## src/rtl/heap_pkg.sv

```systemverilog
// Shared parameters, derived widths and state encoding for the heap move sequencer.
package heap_pkg;

  localparam int unsigned MemoryElementWidth = 12;
  localparam int unsigned NArea              = 10;
  localparam int unsigned NArrays            = 20;
  localparam int unsigned NHeap              = 200;

  localparam int unsigned MEW = MemoryElementWidth;
  localparam int unsigned AW  = $clog2(NArrays);
  localparam int unsigned OW  = $clog2(NArea);
  localparam int unsigned HW  = $clog2(NHeap);
  // Length field width (0..NArea) and bound-check width (offset + length).
  localparam int unsigned LW  = OW + 1;
  localparam int unsigned EW  = OW + 2;

  typedef enum logic [2:0] {
    IDLE  = 3'd0,
    CHECK = 3'd1,
    READ  = 3'd2,
    RDATA = 3'd3,
    WRITE = 3'd4,
    DONE  = 3'd5,
    ERROR = 3'd6
  } move_state_t;

endpackage

```

## src/rtl/heap_address_gen.sv

```systemverilog
// Flat heap address of one element: array * NArea + offset.
module heap_address_gen
  import heap_pkg::*;
(
  input  logic [AW-1:0] array_i,
  input  logic [OW-1:0] offset_i,
  output logic [HW-1:0] addr_o
);

  assign addr_o = HW'(array_i) * HW'(NArea) + HW'(offset_i);

endmodule

```

## src/rtl/heap_move_sequencer.sv

```systemverilog
// memmove-style copier: one read then one write per element through the
// heap arbiter, with bounds checking and overlap-safe copy direction.
module heap_move_sequencer
  import heap_pkg::*;
(
  input  logic           clock,
  input  logic           resetN,
  input  logic           cmdValid,
  output logic           cmdReady,
  input  logic [AW-1:0]  cmdSource,
  input  logic [OW-1:0]  cmdSourceOff,
  input  logic [AW-1:0]  cmdTarget,
  input  logic [OW-1:0]  cmdTargetOff,
  input  logic [LW-1:0]  cmdLength,
  output logic           heapReq,
  input  logic           heapGnt,
  output logic           heapWe,
  output logic [HW-1:0]  heapAddr,
  output logic [MEW-1:0] heapWData,
  input  logic [MEW-1:0] heapRData,
  output logic           busy,
  output logic           done,
  output logic           error
);

  move_state_t    state_q, state_d;
  logic [AW-1:0]  src_q, src_d, tgt_q, tgt_d;
  logic [OW-1:0]  src_off_q, src_off_d, tgt_off_q, tgt_off_d;
  logic [LW-1:0]  len_q, len_d;
  logic [OW-1:0]  idx_q, idx_d;
  logic           desc_q, desc_d;
  logic [MEW-1:0] data_q, data_d;

  logic           ready_q, ready_d, busy_q, busy_d;
  logic           req_q, req_d, we_q, we_d;
  logic [HW-1:0]  addr_q, addr_d;
  logic           done_q, done_d, error_q, error_d;

  logic [EW-1:0]  src_end_s, tgt_end_s;
  logic           range_err_s, last_s;
  logic [AW-1:0]  gen_array_s;
  logic [OW-1:0]  gen_off_s;
  logic [HW-1:0]  gen_addr_s;

  // End-of-range sums are widened so offset+length cannot wrap.
  assign src_end_s   = EW'(src_off_q) + EW'(len_q);
  assign tgt_end_s   = EW'(tgt_off_q) + EW'(len_q);
  assign range_err_s = (src_q >= AW'(NArrays)) || (tgt_q >= AW'(NArrays)) ||
                       (src_end_s > EW'(NArea)) || (tgt_end_s > EW'(NArea));
  assign last_s      = desc_q ? (idx_q == {OW{1'b0}})
                              : (LW'(idx_q) == (len_q - LW'(1)));

  // Next state and datapath: latch command, check it, then walk the elements.
  always_comb begin
    state_d   = state_q;
    src_d     = src_q;
    src_off_d = src_off_q;
    tgt_d     = tgt_q;
    tgt_off_d = tgt_off_q;
    len_d     = len_q;
    idx_d     = idx_q;
    desc_d    = desc_q;
    data_d    = data_q;
    case (state_q)
      IDLE: begin
        if (cmdValid) begin
          src_d     = cmdSource;
          src_off_d = cmdSourceOff;
          tgt_d     = cmdTarget;
          tgt_off_d = cmdTargetOff;
          len_d     = cmdLength;
          state_d   = CHECK;
        end else begin
          state_d   = IDLE;
        end
      end
      CHECK: begin
        if (range_err_s) begin
          state_d = ERROR;
        end else if (len_q == {LW{1'b0}}) begin
          state_d = DONE;
        end else begin
          // Copy high-to-low only when the target overlaps above the source.
          desc_d  = (src_q == tgt_q) && (src_off_q < tgt_off_q);
          idx_d   = desc_d ? OW'(len_q - LW'(1)) : {OW{1'b0}};
          state_d = READ;
        end
      end
      READ: begin
        if (heapGnt) state_d = RDATA;
        else         state_d = READ;
      end
      RDATA: begin
        data_d  = heapRData;
        state_d = WRITE;
      end
      WRITE: begin
        if (heapGnt) begin
          if (last_s) begin
            state_d = DONE;
          end else begin
            idx_d   = desc_q ? (idx_q - OW'(1)) : (idx_q + OW'(1));
            state_d = READ;
          end
        end else begin
          state_d = WRITE;
        end
      end
      DONE:    state_d = IDLE;
      ERROR:   state_d = IDLE;
      default: state_d = IDLE;
    endcase
  end

  // Address generator operand select: source side for reads, target otherwise.
  always_comb begin
    if (state_d == READ) begin
      gen_array_s = src_d;
      gen_off_s   = src_off_d + idx_d;
    end else begin
      gen_array_s = tgt_d;
      gen_off_s   = tgt_off_d + idx_d;
    end
  end

  heap_address_gen u_addr_gen (
    .array_i  (gen_array_s),
    .offset_i (gen_off_s),
    .addr_o   (gen_addr_s)
  );

  // Output values for the state being entered, so every output is a flop.
  always_comb begin
    ready_d = 1'b0;
    busy_d  = 1'b1;
    req_d   = 1'b0;
    we_d    = 1'b0;
    addr_d  = {HW{1'b0}};
    done_d  = 1'b0;
    error_d = 1'b0;
    case (state_d)
      IDLE: begin
        ready_d = 1'b1;
        busy_d  = 1'b0;
      end
      READ: begin
        req_d  = 1'b1;
        addr_d = gen_addr_s;
      end
      WRITE: begin
        req_d  = 1'b1;
        we_d   = 1'b1;
        addr_d = gen_addr_s;
      end
      DONE:    done_d  = 1'b1;
      ERROR:   error_d = 1'b1;
      default: busy_d  = 1'b1;
    endcase
  end

  // State and datapath registers.
  always_ff @(posedge clock or negedge resetN) begin
    if (!resetN) begin
      state_q   <= IDLE;
      src_q     <= {AW{1'b0}};
      src_off_q <= {OW{1'b0}};
      tgt_q     <= {AW{1'b0}};
      tgt_off_q <= {OW{1'b0}};
      len_q     <= {LW{1'b0}};
      idx_q     <= {OW{1'b0}};
      desc_q    <= 1'b0;
      data_q    <= {MEW{1'b0}};
    end else begin
      state_q   <= state_d;
      src_q     <= src_d;
      src_off_q <= src_off_d;
      tgt_q     <= tgt_d;
      tgt_off_q <= tgt_off_d;
      len_q     <= len_d;
      idx_q     <= idx_d;
      desc_q    <= desc_d;
      data_q    <= data_d;
    end
  end

  // Output registers.
  always_ff @(posedge clock or negedge resetN) begin
    if (!resetN) begin
      ready_q <= 1'b1;
      busy_q  <= 1'b0;
      req_q   <= 1'b0;
      we_q    <= 1'b0;
      addr_q  <= {HW{1'b0}};
      done_q  <= 1'b0;
      error_q <= 1'b0;
    end else begin
      ready_q <= ready_d;
      busy_q  <= busy_d;
      req_q   <= req_d;
      we_q    <= we_d;
      addr_q  <= addr_d;
      done_q  <= done_d;
      error_q <= error_d;
    end
  end

  assign cmdReady  = ready_q;
  assign busy      = busy_q;
  assign heapReq   = req_q;
  assign heapWe    = we_q;
  assign heapAddr  = addr_q;
  assign heapWData = data_q;
  assign done      = done_q;
  assign error     = error_q;

endmodule

```

## config.mk

```make
export PLATFORM = asap7
export DESIGN_NAME = heap_move_sequencer
export DESIGN_NICKNAME = d
export VERILOG_FILES = /design/src/rtl/heap_pkg.sv /design/src/rtl/heap_address_gen.sv /design/src/rtl/heap_move_sequencer.sv
export SDC_FILE = /design/constraint.sdc
export NUM_CORES = 1
export LEC_CHECK = 0
export BUFFER_PORTS_ARGS = -buffer_cell BUFx2_ASAP7_75t_R
export CAP_MARGIN = 20
export CORE_ASPECT_RATIO = 1.4
export CORE_MARGIN = 1.2
export CORE_UTILIZATION = 58
export CORNER = WC
export DETAILED_ROUTE_END_ITERATION = 10
export PLACE_DENSITY_LB_ADDON = 0.05
export REMOVE_ABC_BUFFERS = 1
export SKIP_CTS_REPAIR_TIMING = 1
export SYNTH_ARGS = -nofsm -noshare
export SYNTH_HDL_FRONTEND = slang
export SYNTH_SLANG_ARGS = --single-unit
```

## constraint.sdc

```tcl
# times in ps, capacitances in fF
create_clock -name clock -period 1330 [get_ports clock]
set_clock_uncertainty 10 [all_clocks]
set_input_delay 133 -clock clock [delete_from_list [all_inputs] [get_ports clock]]
set_output_delay 133 -clock clock [all_outputs]
set_load 2 [all_outputs]
```

-- Word level (Yosys, flattened, before mapping)
Index checks and enable logic that the tools add are counted.
- $add $sub $neg: 8
- multipliers: 1
- order comparisons: 5
- equal/unequal tests: 10
- muxes and demuxes: 32
- bitwise gates (word level): 2
- reduce and logical (&&, ||, !) cells: 11
- operator list (kind ; number):
    4-bit 2-to-1 mux ; 11
    5-bit 2-to-1 mux ; 5
    3-bit one-hot mux with 5 select lines ; 1
    4-bit by 5-bit adder with 6-bit output ; 2
    3-bit == test, second input constant ; 4
    6-bit by 4-bit greater-than comparator with 1-bit output, second input constant ; 2
    3-bit 2-to-1 mux ; 4
    5-bit >= comparator, second input constant ; 2
    3-bit by 2-bit == test with 1-bit output, second input constant ; 3
    1-bit 2-to-1 mux ; 9
    4-bit adder ; 2
    8-bit by 4-bit adder with 8-bit output ; 1
    8-bit 2-to-1 mux ; 1
    4-bit one-hot mux with 2 select lines ; 1
    5-bit by 3-bit multiplier with 7-bit output, second input constant ; 1
    3-bit zero test ; 2
    4-bit by 5-bit == test with 1-bit output ; 1
    5-bit == test ; 1
    5-bit zero test ; 1
    5-bit by 1-bit subtractor with 5-bit output, second input constant ; 1
    4-bit by 1-bit adder with 4-bit output, second input constant ; 1
    4-bit zero test ; 1
    4-bit less-than comparator ; 1
    4-bit by 1-bit subtractor with 4-bit output, second input constant ; 1
    7 further kinds ; 10
- register bits: 57
- bits of input ports: 39
- output and inout port bits: 26
- word-level logic and storage cells: 85

-- Longest topological paths before layout
Gate-level depths: netlist of the first run.
- depth in word-level cells: 11
- gate-level depth with buffers: 20
- mapped depth without buffers: 17

-- Cells and area by module
From an unflattened synthesis of the first run, not the netlist that was laid out.
- cell total of the unflattened synthesis: 385
- area total of the unflattened synthesis: 53.144 sq um
- modules (own cells, without submodules) (module ; times used ; cells each ; area each (sq um) ; sequential area each (sq um)):
    heap_move_sequencer ; 1 ; 349 ; 48.624 ; 21.608
    heap_address_gen ; 1 ; 36 ; 4.520 ; 0.000

-- Worst setup path after synthesis of the first run
OpenSTA, ideal clock, no wires.
- path type: flip-flop to flip-flop
- start: register len_q[1]
- end: register addr_q[7], in the netlist heapAddr[7]
- setup time: 33.9 ps
- data arrival time: 923.4 ps
- required time: 1286.1 ps
- setup slack: 362.7 ps
- cell stages (with the launch flop): 19
- buffers on the path: 1
- clock period less this slack: 967.3 ps
- cell sequence: DFFASRHQNx1 -> BUFx6f -> AND3x2 -> XNOR2x1 -> XNOR2x1 -> AND4x2 -> OA21x2 -> AOI211x1 -> NAND2x2 -> AO21x1 -> XOR2x1 -> AND2x2 -> FAx1 -> INVx1 -> XNOR2x2 -> XOR2x2 -> AND3x1 -> AND4x1 -> AO21x2
- word-level cells in the longest chain between the ends: 11
- elaborated cells on any way between the ends: 31
- those cells by class: add/sub (6); mul (1); order compare (2); eq/ne (3); mux (15); reduce/logical (4)
- ends and longest elaborated chain (element ; line ; source):
    start: declaration ; heap_move_sequencer.sv:29 ; logic [LW-1:0] len_q, len_d;
    start signal: assignment ; heap_move_sequencer.sv:169 ; len_q <= {LW{1'b0}};
    start signal: assignment ; heap_move_sequencer.sv:179 ; len_q <= len_d;
    4-bit by 5-bit adder with 6-bit output / 5-bit by 1-bit subtractor with 5-bit output (equally long branches) ; heap_move_sequencer.sv:46, heap_move_sequencer.sv:85 ;
    6-bit by 4-bit greater-than comparator with 1-bit output / 4-bit by 5-bit == test with 1-bit output (equally long branches) ; heap_move_sequencer.sv:49, heap_move_sequencer.sv:51 ;
    1-bit logical OR / 1-bit 2-to-1 mux (equally long branches) ; heap_move_sequencer.sv:48, heap_move_sequencer.sv:50 ;
    1-bit logical OR / 3-bit 2-to-1 mux (equally long branches) ; heap_move_sequencer.sv:49, heap_move_sequencer.sv:99 ;
    3-bit 2-to-1 mux, on equally long branches ; heap_move_sequencer.sv:78, heap_move_sequencer.sv:98 ;
    3-bit one-hot mux with 5 select lines ; heap_move_sequencer.sv:64 ; case (state_q)
    3-bit by 2-bit == test with 1-bit output ; heap_move_sequencer.sv:117, heap_move_sequencer.sv:141 ;
    5-bit 2-to-1 mux ; heap_move_sequencer.sv:117 ; if (state_d == READ) begin
    5-bit by 3-bit multiplier with 7-bit output ; heap_address_gen.sv:10 ; assign addr_o = HW'(array_i) * HW'(NArea) + HW'(offset_i);
    8-bit by 4-bit adder with 8-bit output ; heap_address_gen.sv:10 ;
    8-bit 2-to-1 mux * ; heap_move_sequencer.sv:141 ; case (state_d)
    via addr_d[7] ; heap_move_sequencer.sv:36 ; logic [HW-1:0] addr_q, addr_d;
    end signal: assignment ; heap_move_sequencer.sv:193 ; addr_q <= {HW{1'b0}};
    end signal: assignment ; heap_move_sequencer.sv:201 ; addr_q <= addr_d;
    end: declaration ; heap_move_sequencer.sv:36 ;
The timed path passes the listed nets; every way through them passes the cells marked *.
A chain may end at the register's enable or synchronous reset.

-- Final worst setup path of the first run
- start: register len_q[0]
- end: register addr_q[7], in the netlist heapAddr[7]
The elaborated chain is that of the path after synthesis.

==> impl_metrics.yaml, run 1 <==
worst_setup_path:
  cp_max_fo: 10
  cp.arrival_ps: 1108
  cp-start-kind: "register"
  path_class: "reg2reg"
  cp-end-kind: "register"
  required_ps: 1380
  reg2reg_depth: 17
timing:
  setup_tns_ps: 0
  max-slew-margin-rel_pct: 28.4
  timing.final.crit_share_pct: 79.5
  rsz0062_at_grt: "no"
  finalHoldWorstSlack_ps: 45.6
  slew_violations: 0
  setup_viol_count_final: 0
  worstMarginPinSlew_ps: 229
  max_freq_mhz: 945
  layout_min_cycle_time_ps: 1058
  hold_viol: 0
die:
  initial_core_util_pct: 60.6
  num_io_pins: 65
  die_h_um: 13.9
  core.rowCount: 41
  fp.dieW_um: 10.6
  core-area_um2: 90.3
  die_area_um2: 147
logic_synthesis:
  syn_area_um2: 54.7
  yosysWarnings: 1
  ys_async_sr_fraction_pct: 100
  ys_seq_elements: 57
  synth_cell_types: 47
  synth_top_area_cell: "DFFASRHQNx1"
  netlist.area_leader.share_pct: 39.5
  synthFlopType: "DFFASRHQNx1"
  yosysSeqAreaShare_pct: 39.5
  synth.area.top_cells: "DFFASRHQNx1, AND2x2, AO21x1"
  synthCells: 400
  synth.avg_cell_area_um2: 0.137
detailed_routing:
  drt_iter0_markers: 113
  m4_wirelength_um: 70
  wl_m3_um: 576
  ant_nets: 0
  vias: 3794
  avgRoutedWirePerCell_um: 1.72
  dr.pass1.iters: 3
  top_layer: "M5"
  wl_m2_um: 328
  route.detailed.drc: 0
  viasPerCell: 6.34
  routed_wl_mm: 1.03
clocking:
  cts_num_sinks: 57
  h-tree-depth: 3
  cts_buffers: 9
  path_clk_slew_ps: 30
  cts_tree: "done"
  cts_buffer_depth: 2
  clock_latency_ps: 89
  clockRootBuffer: "BUFx4"
global_routing:
  gr-total-overflow: 0
  grt_pass1_wl_mm: 1.67
  grt_use_total_pct: 8.86
  grt_max_degree: 33
  grt_pass1_vias: 3647
place:
  hpwl_um: 817
  gp_congestion: 0.615
  portBuffers: 64
cells_and_area:
  fin_nets: 555
  area_growth_pct: 16.9
  antenna_cells: 0
  layout-drive-gt1-share_pct: 39.5
job:
  drv_cap: 0
hold_path:
  worstHoldPathType: "in2async"
status:
  status: "finished, final reports clean"
state kept, by name, indices dropped and copies added, names as in the netlist:
signal,count
len_q,5
error,1
heapWe,1
heapWData,12
src_q,5
idx_q,4
state_q,3
heapReq,1
heapAddr,8
src_off_q,4
desc_q,1
busy,1
cmdReady,1
done,1
tgt_off_q,4
tgt_q,5
per-stage QoR:
step | setup WS, ps | util, % | std cells | cell area [um^2]
floorplan | 344 | - | 434 | 54.8
global route | 243 | 70.8 | 598 | 63.9
finish | 272 | 70.8 | 598 | 63.9
detailed placement | 282 | 68.7 | 582 | 62.0
CTS | 273 | 70.8 | 598 | 63.9
global placement | 300 | 68.7 | 582 | 62.0
synth_stat cells (2+ instances only):
cell / number
XOR2x1: 2
AO22x1: 3
OR2x2: 11
AOI21x1: 8
OR2x4: 2
AO32x1: 3
AND4x2: 2
XNOR2x1: 4
OA21x2: 26
AND3x1: 13
OR3x1: 12
XOR2x2: 8
BUFx2: 10
FAx1: 5
DFFASRHQNx1: 57
AOI22x1: 2
OR4x1: 4
AO21x1: 35
AND4x1: 6
OA211x2: 6
MAJx2: 3
NOR2x1: 7
NAND2x1: 21
BUFx6f: 6
XNOR2x2: 14
AO21x2: 2
AND2x2: 38
OAI21x1: 5
INVx1: 61
AO221x1: 4
BUFx3: 4
metal layers:
metal | up-vias | global-route usage (%)
M4 | 66 | 2.48
M6 | 0 | 0
M3 | 192 | 19.9
M1 | 1453 | -
M5 | 0 | 3.68
M7 | - | 0
M2 | 2083 | 16.9
final timing paths:
check | slack, ps | endpoint | startpoint
worst max-delay path | 272 | heapAddr[7] | len_q[0]
worst min-delay path | 46 | heapWData[7] | resetN
worst max register to register | 272 | heapAddr[7] | len_q[0]
worst min register to register | 92 | heapWData[4] | heapWData[4]
max in group asynchronous | 1038 | cmdReady | resetN
min in group clock | 63 | len_q[3] | cmdLength[3]
cells by family after synthesis:
kind of cell,share of synthesized area [%]
AND/OR/NAND/NOR,20.4
AO/OA/AOI/OAI,19.6
buffers and inverters,9.41
flip-flops,39.5
XOR/XNOR,8.37
adder cells (fa/ha/maj),2.59
other,0.0800
critical path: stages, from the launching register on:
cell         delay (ps)
DFFASRHQNx1         145
XOR2x1               63
XNOR2x1              40
AND4x1               48
AND4x2               71
OA21x2               48
AOI211x1             61
NAND2x2              93
AO21x1               71
XOR2x1               49
AND2x2               38
FAx1                 26
INVx1                33
XNOR2x2              65
XOR2x2               51
AND3x1               43
AND4x1               47
AO21x2               25
cell type report:
type | instances | area [um^2]
clock inverters | 3 | 0.233
inverters | 63 | 2.81
clock buffers | 13 | 1.68
multi-input cells | 257 | 27.9
fillers | 539 | 26.3
repair buffers | 66 | 4.83
well taps | 82 | 2.39
flip-flops and latches | 57 | 21.6
tie cells | 57 | 2.49
cell usage in the layout (no fill, tap or decap), types with 13 or more instances in the layout:
cell,n
AND2x2,38
AND3x1,13
AO21x1,35
BUFx2,65
DFFASRHQNx1,57
INVx1,61
NAND2x1,21
OA21x2,26
TIEHIx1,57
XNOR2x2,14
Power of run 1 is left out: the tool's default activity adds up to more than one toggle a clock period on the data nets, which glitch-free logic cannot reach.
==> inputs of run 2 (changes only) <==
Settings changed: CORE_UTILIZATION 58 to 52.
Clock period 1330 ps to 950 ps, I/O delays scaled along.
==> run 2 against run 1 <==
Net effect: via count grew 3.7%; core utilization shrank 4.8 points; register-to-register slack worse by 250 ps; flip-flop and latch count did not move; setup slack lost 250 ps; global-route usage is 0.33 points lower; cell count up 8.0%; worst hold slack got worse by 21 ps; first-iteration DRC count decreased by 26%; critical path depth is 2 higher; highest routed layer unchanged.
==> impl_metrics.yaml, run 2 (synthesized netlist as in run 1, its figures left out) <==
status:
  status: "finished, final reports clean"
place:
  portBuffers: 64
  place_area_um2: 64.4
  hpwl_um: 858
  dp_cells: 615
  gp_congestion: 0.590
job:
  drv_cap: 0
worst_setup_path:
  path_class: "reg2reg"
  slowest_stage: "DFFASRHQNx1"
  timing.critical_path.buf_inv: 3
  critPathMaxStageDelay_ps: 95
  cp-start-kind: "register"
  path_depth: 19
  cp.arrival_ps: 977
  crit_start: "len_q[1]"
  r2r-start: "len_q[1]"
  required_ps: 1001
  crit_chain: "BUFx6f > BUFx2 > OA211x2 > OR3x1 > AND4x2 > AO221x1 > AO21x1 > AOI21x1 > AND3x1 > AO21x1 > XOR2x1 > AND2x2 > FAx1 > INVx1 > XNOR2x2 > XOR2x2 > AND3x1 > AND4x1 > AO21x2"
  reg2reg_depth: 19
  cp-end-kind: "register"
  cp_max_fo: 7
  critical_path.top_delay_family: "compound AO/OA/AOI/OAI gates"
detailed_routing:
  m4_wirelength_um: 77
  drt_iter0_markers: 84
  route.detailed.drc: 0
  wl_m2_um: 357
  viasPerCell: 6.09
  ant_nets: 0
  dr.pass1.iters: 4
  wl_m3_um: 589
  avgRoutedWirePerCell_um: 1.67
  vias: 3934
  routed_wl_mm: 1.08
  top_layer: "M5"
clocking:
  clock_latency_ps: 90
  cts_num_sinks: 57
  h-tree-depth: 3
  cts_buffer_depth: 2
  cts_buffers: 9
  clockRootBuffer: "BUFx4"
  path_clk_slew_ps: 29
  cts_tree: "done"
die:
  initial_core_util_pct: 53.6
  die_area_um2: 161
  die_h_um: 14.5
  num_io_pins: 65
  fp.dieW_um: 11.1
  core.rowCount: 44
  core-area_um2: 102
cells_and_area:
  fin_nets: 597
  final_common_cell: "BUFx2"
  final_cell_area_um2: 67.3
  utilization_pct: 66.0
  layout-drive-gt1-share_pct: 44.4
  layout.cells.non_filler: 646
  area_growth_pct: 23.1
  final_cell_mix: "BUFx2, INVx1, DFFASRHQNx1, TIEHIx1, AND2x2"
  largest_reg_flops: 12
  antenna_cells: 0
global_routing:
  grt_pass1_vias: 3777
  gr-total-overflow: 0
  grt_use_total_pct: 8.52
  grt_pass1_wl_mm: 1.75
  grt_max_degree: 33
timing:
  max_freq_mhz: 1080
  finalHoldWorstSlack_ps: 24.4
  max-slew-margin-rel_pct: 31.3
  slew_violations: 0
  setup_viol_count_final: 0
  layout_min_cycle_time_ps: 926
  worstMarginPinSlew_ps: 220
  timing.final.crit_share_pct: 97.5
  hold_viol: 0
hold_path:
  worstHoldPathType: "in2reg"
  min_delay_path_depth: 2
  hp-start: "cmdLength[4]"
run 2: final timing paths:
kind	end	slack, ps
hold reg to reg	heapWData[8]	92
min in group asynchronous	heapWData[11]	26
setup / recovery	heapAddr[7]	24
hold / removal	len_q[4]	24
setup reg to reg	heapAddr[7]	24
max in group asynchronous	cmdReady	673
run 2: per-layer routing:
layer | GRT usage, % | vias to the layer above
M5 | 3.51 | 0
M4 | 2.51 | 53
M6 | 0 | 0
M1 | - | 1537
M7 | 0 | -
M2 | 17.1 | 2141
M3 | 18.3 | 203
run 2: worst register-to-register path: stages (launching register included):
cell and delay [ps]:
DFFASRHQNx1 95, BUFx6f 38, BUFx2 35, OA211x2 49, OR3x1 45, AND4x2 33, AO221x1 46, AO21x1 45
AOI21x1 53, AND3x1 52, AO21x1 39, XOR2x1 43, AND2x2 36, FAx1 24, INVx1 30, XNOR2x2 63
XOR2x2 50, AND3x1 40, AND4x1 46, AO21x2 25
run 2: final cells by class:
| type | count | area, um^2 |
|---|---|---|
| Fill cell | 611 | 34.7 |
| Timing Repair Buffer | 108 | 8.27 |
| Sequential cell | 57 | 21.6 |
| Inverter | 63 | 2.81 |
| Tie cell | 57 | 2.49 |
| Clock inverter | 4 | 0.306 |
| Clock buffer | 12 | 1.37 |
| Tap cell | 88 | 2.57 |
| Multi-Input combinational cell | 257 | 27.9 |
run 2: metrics by stage:
step           setup WS (ps)  TNS (ps)
4_1_cts                -18.0     -18.0
3_3_place_gp          -0.497    -0.497
5_1_grt                -4.59     -4.59
3_5_place_dp           -12.7     -12.7
6_report                24.0         0
2_1_floorplan          -36.3     -55.7
Power of run 2 is left out for the same reason.
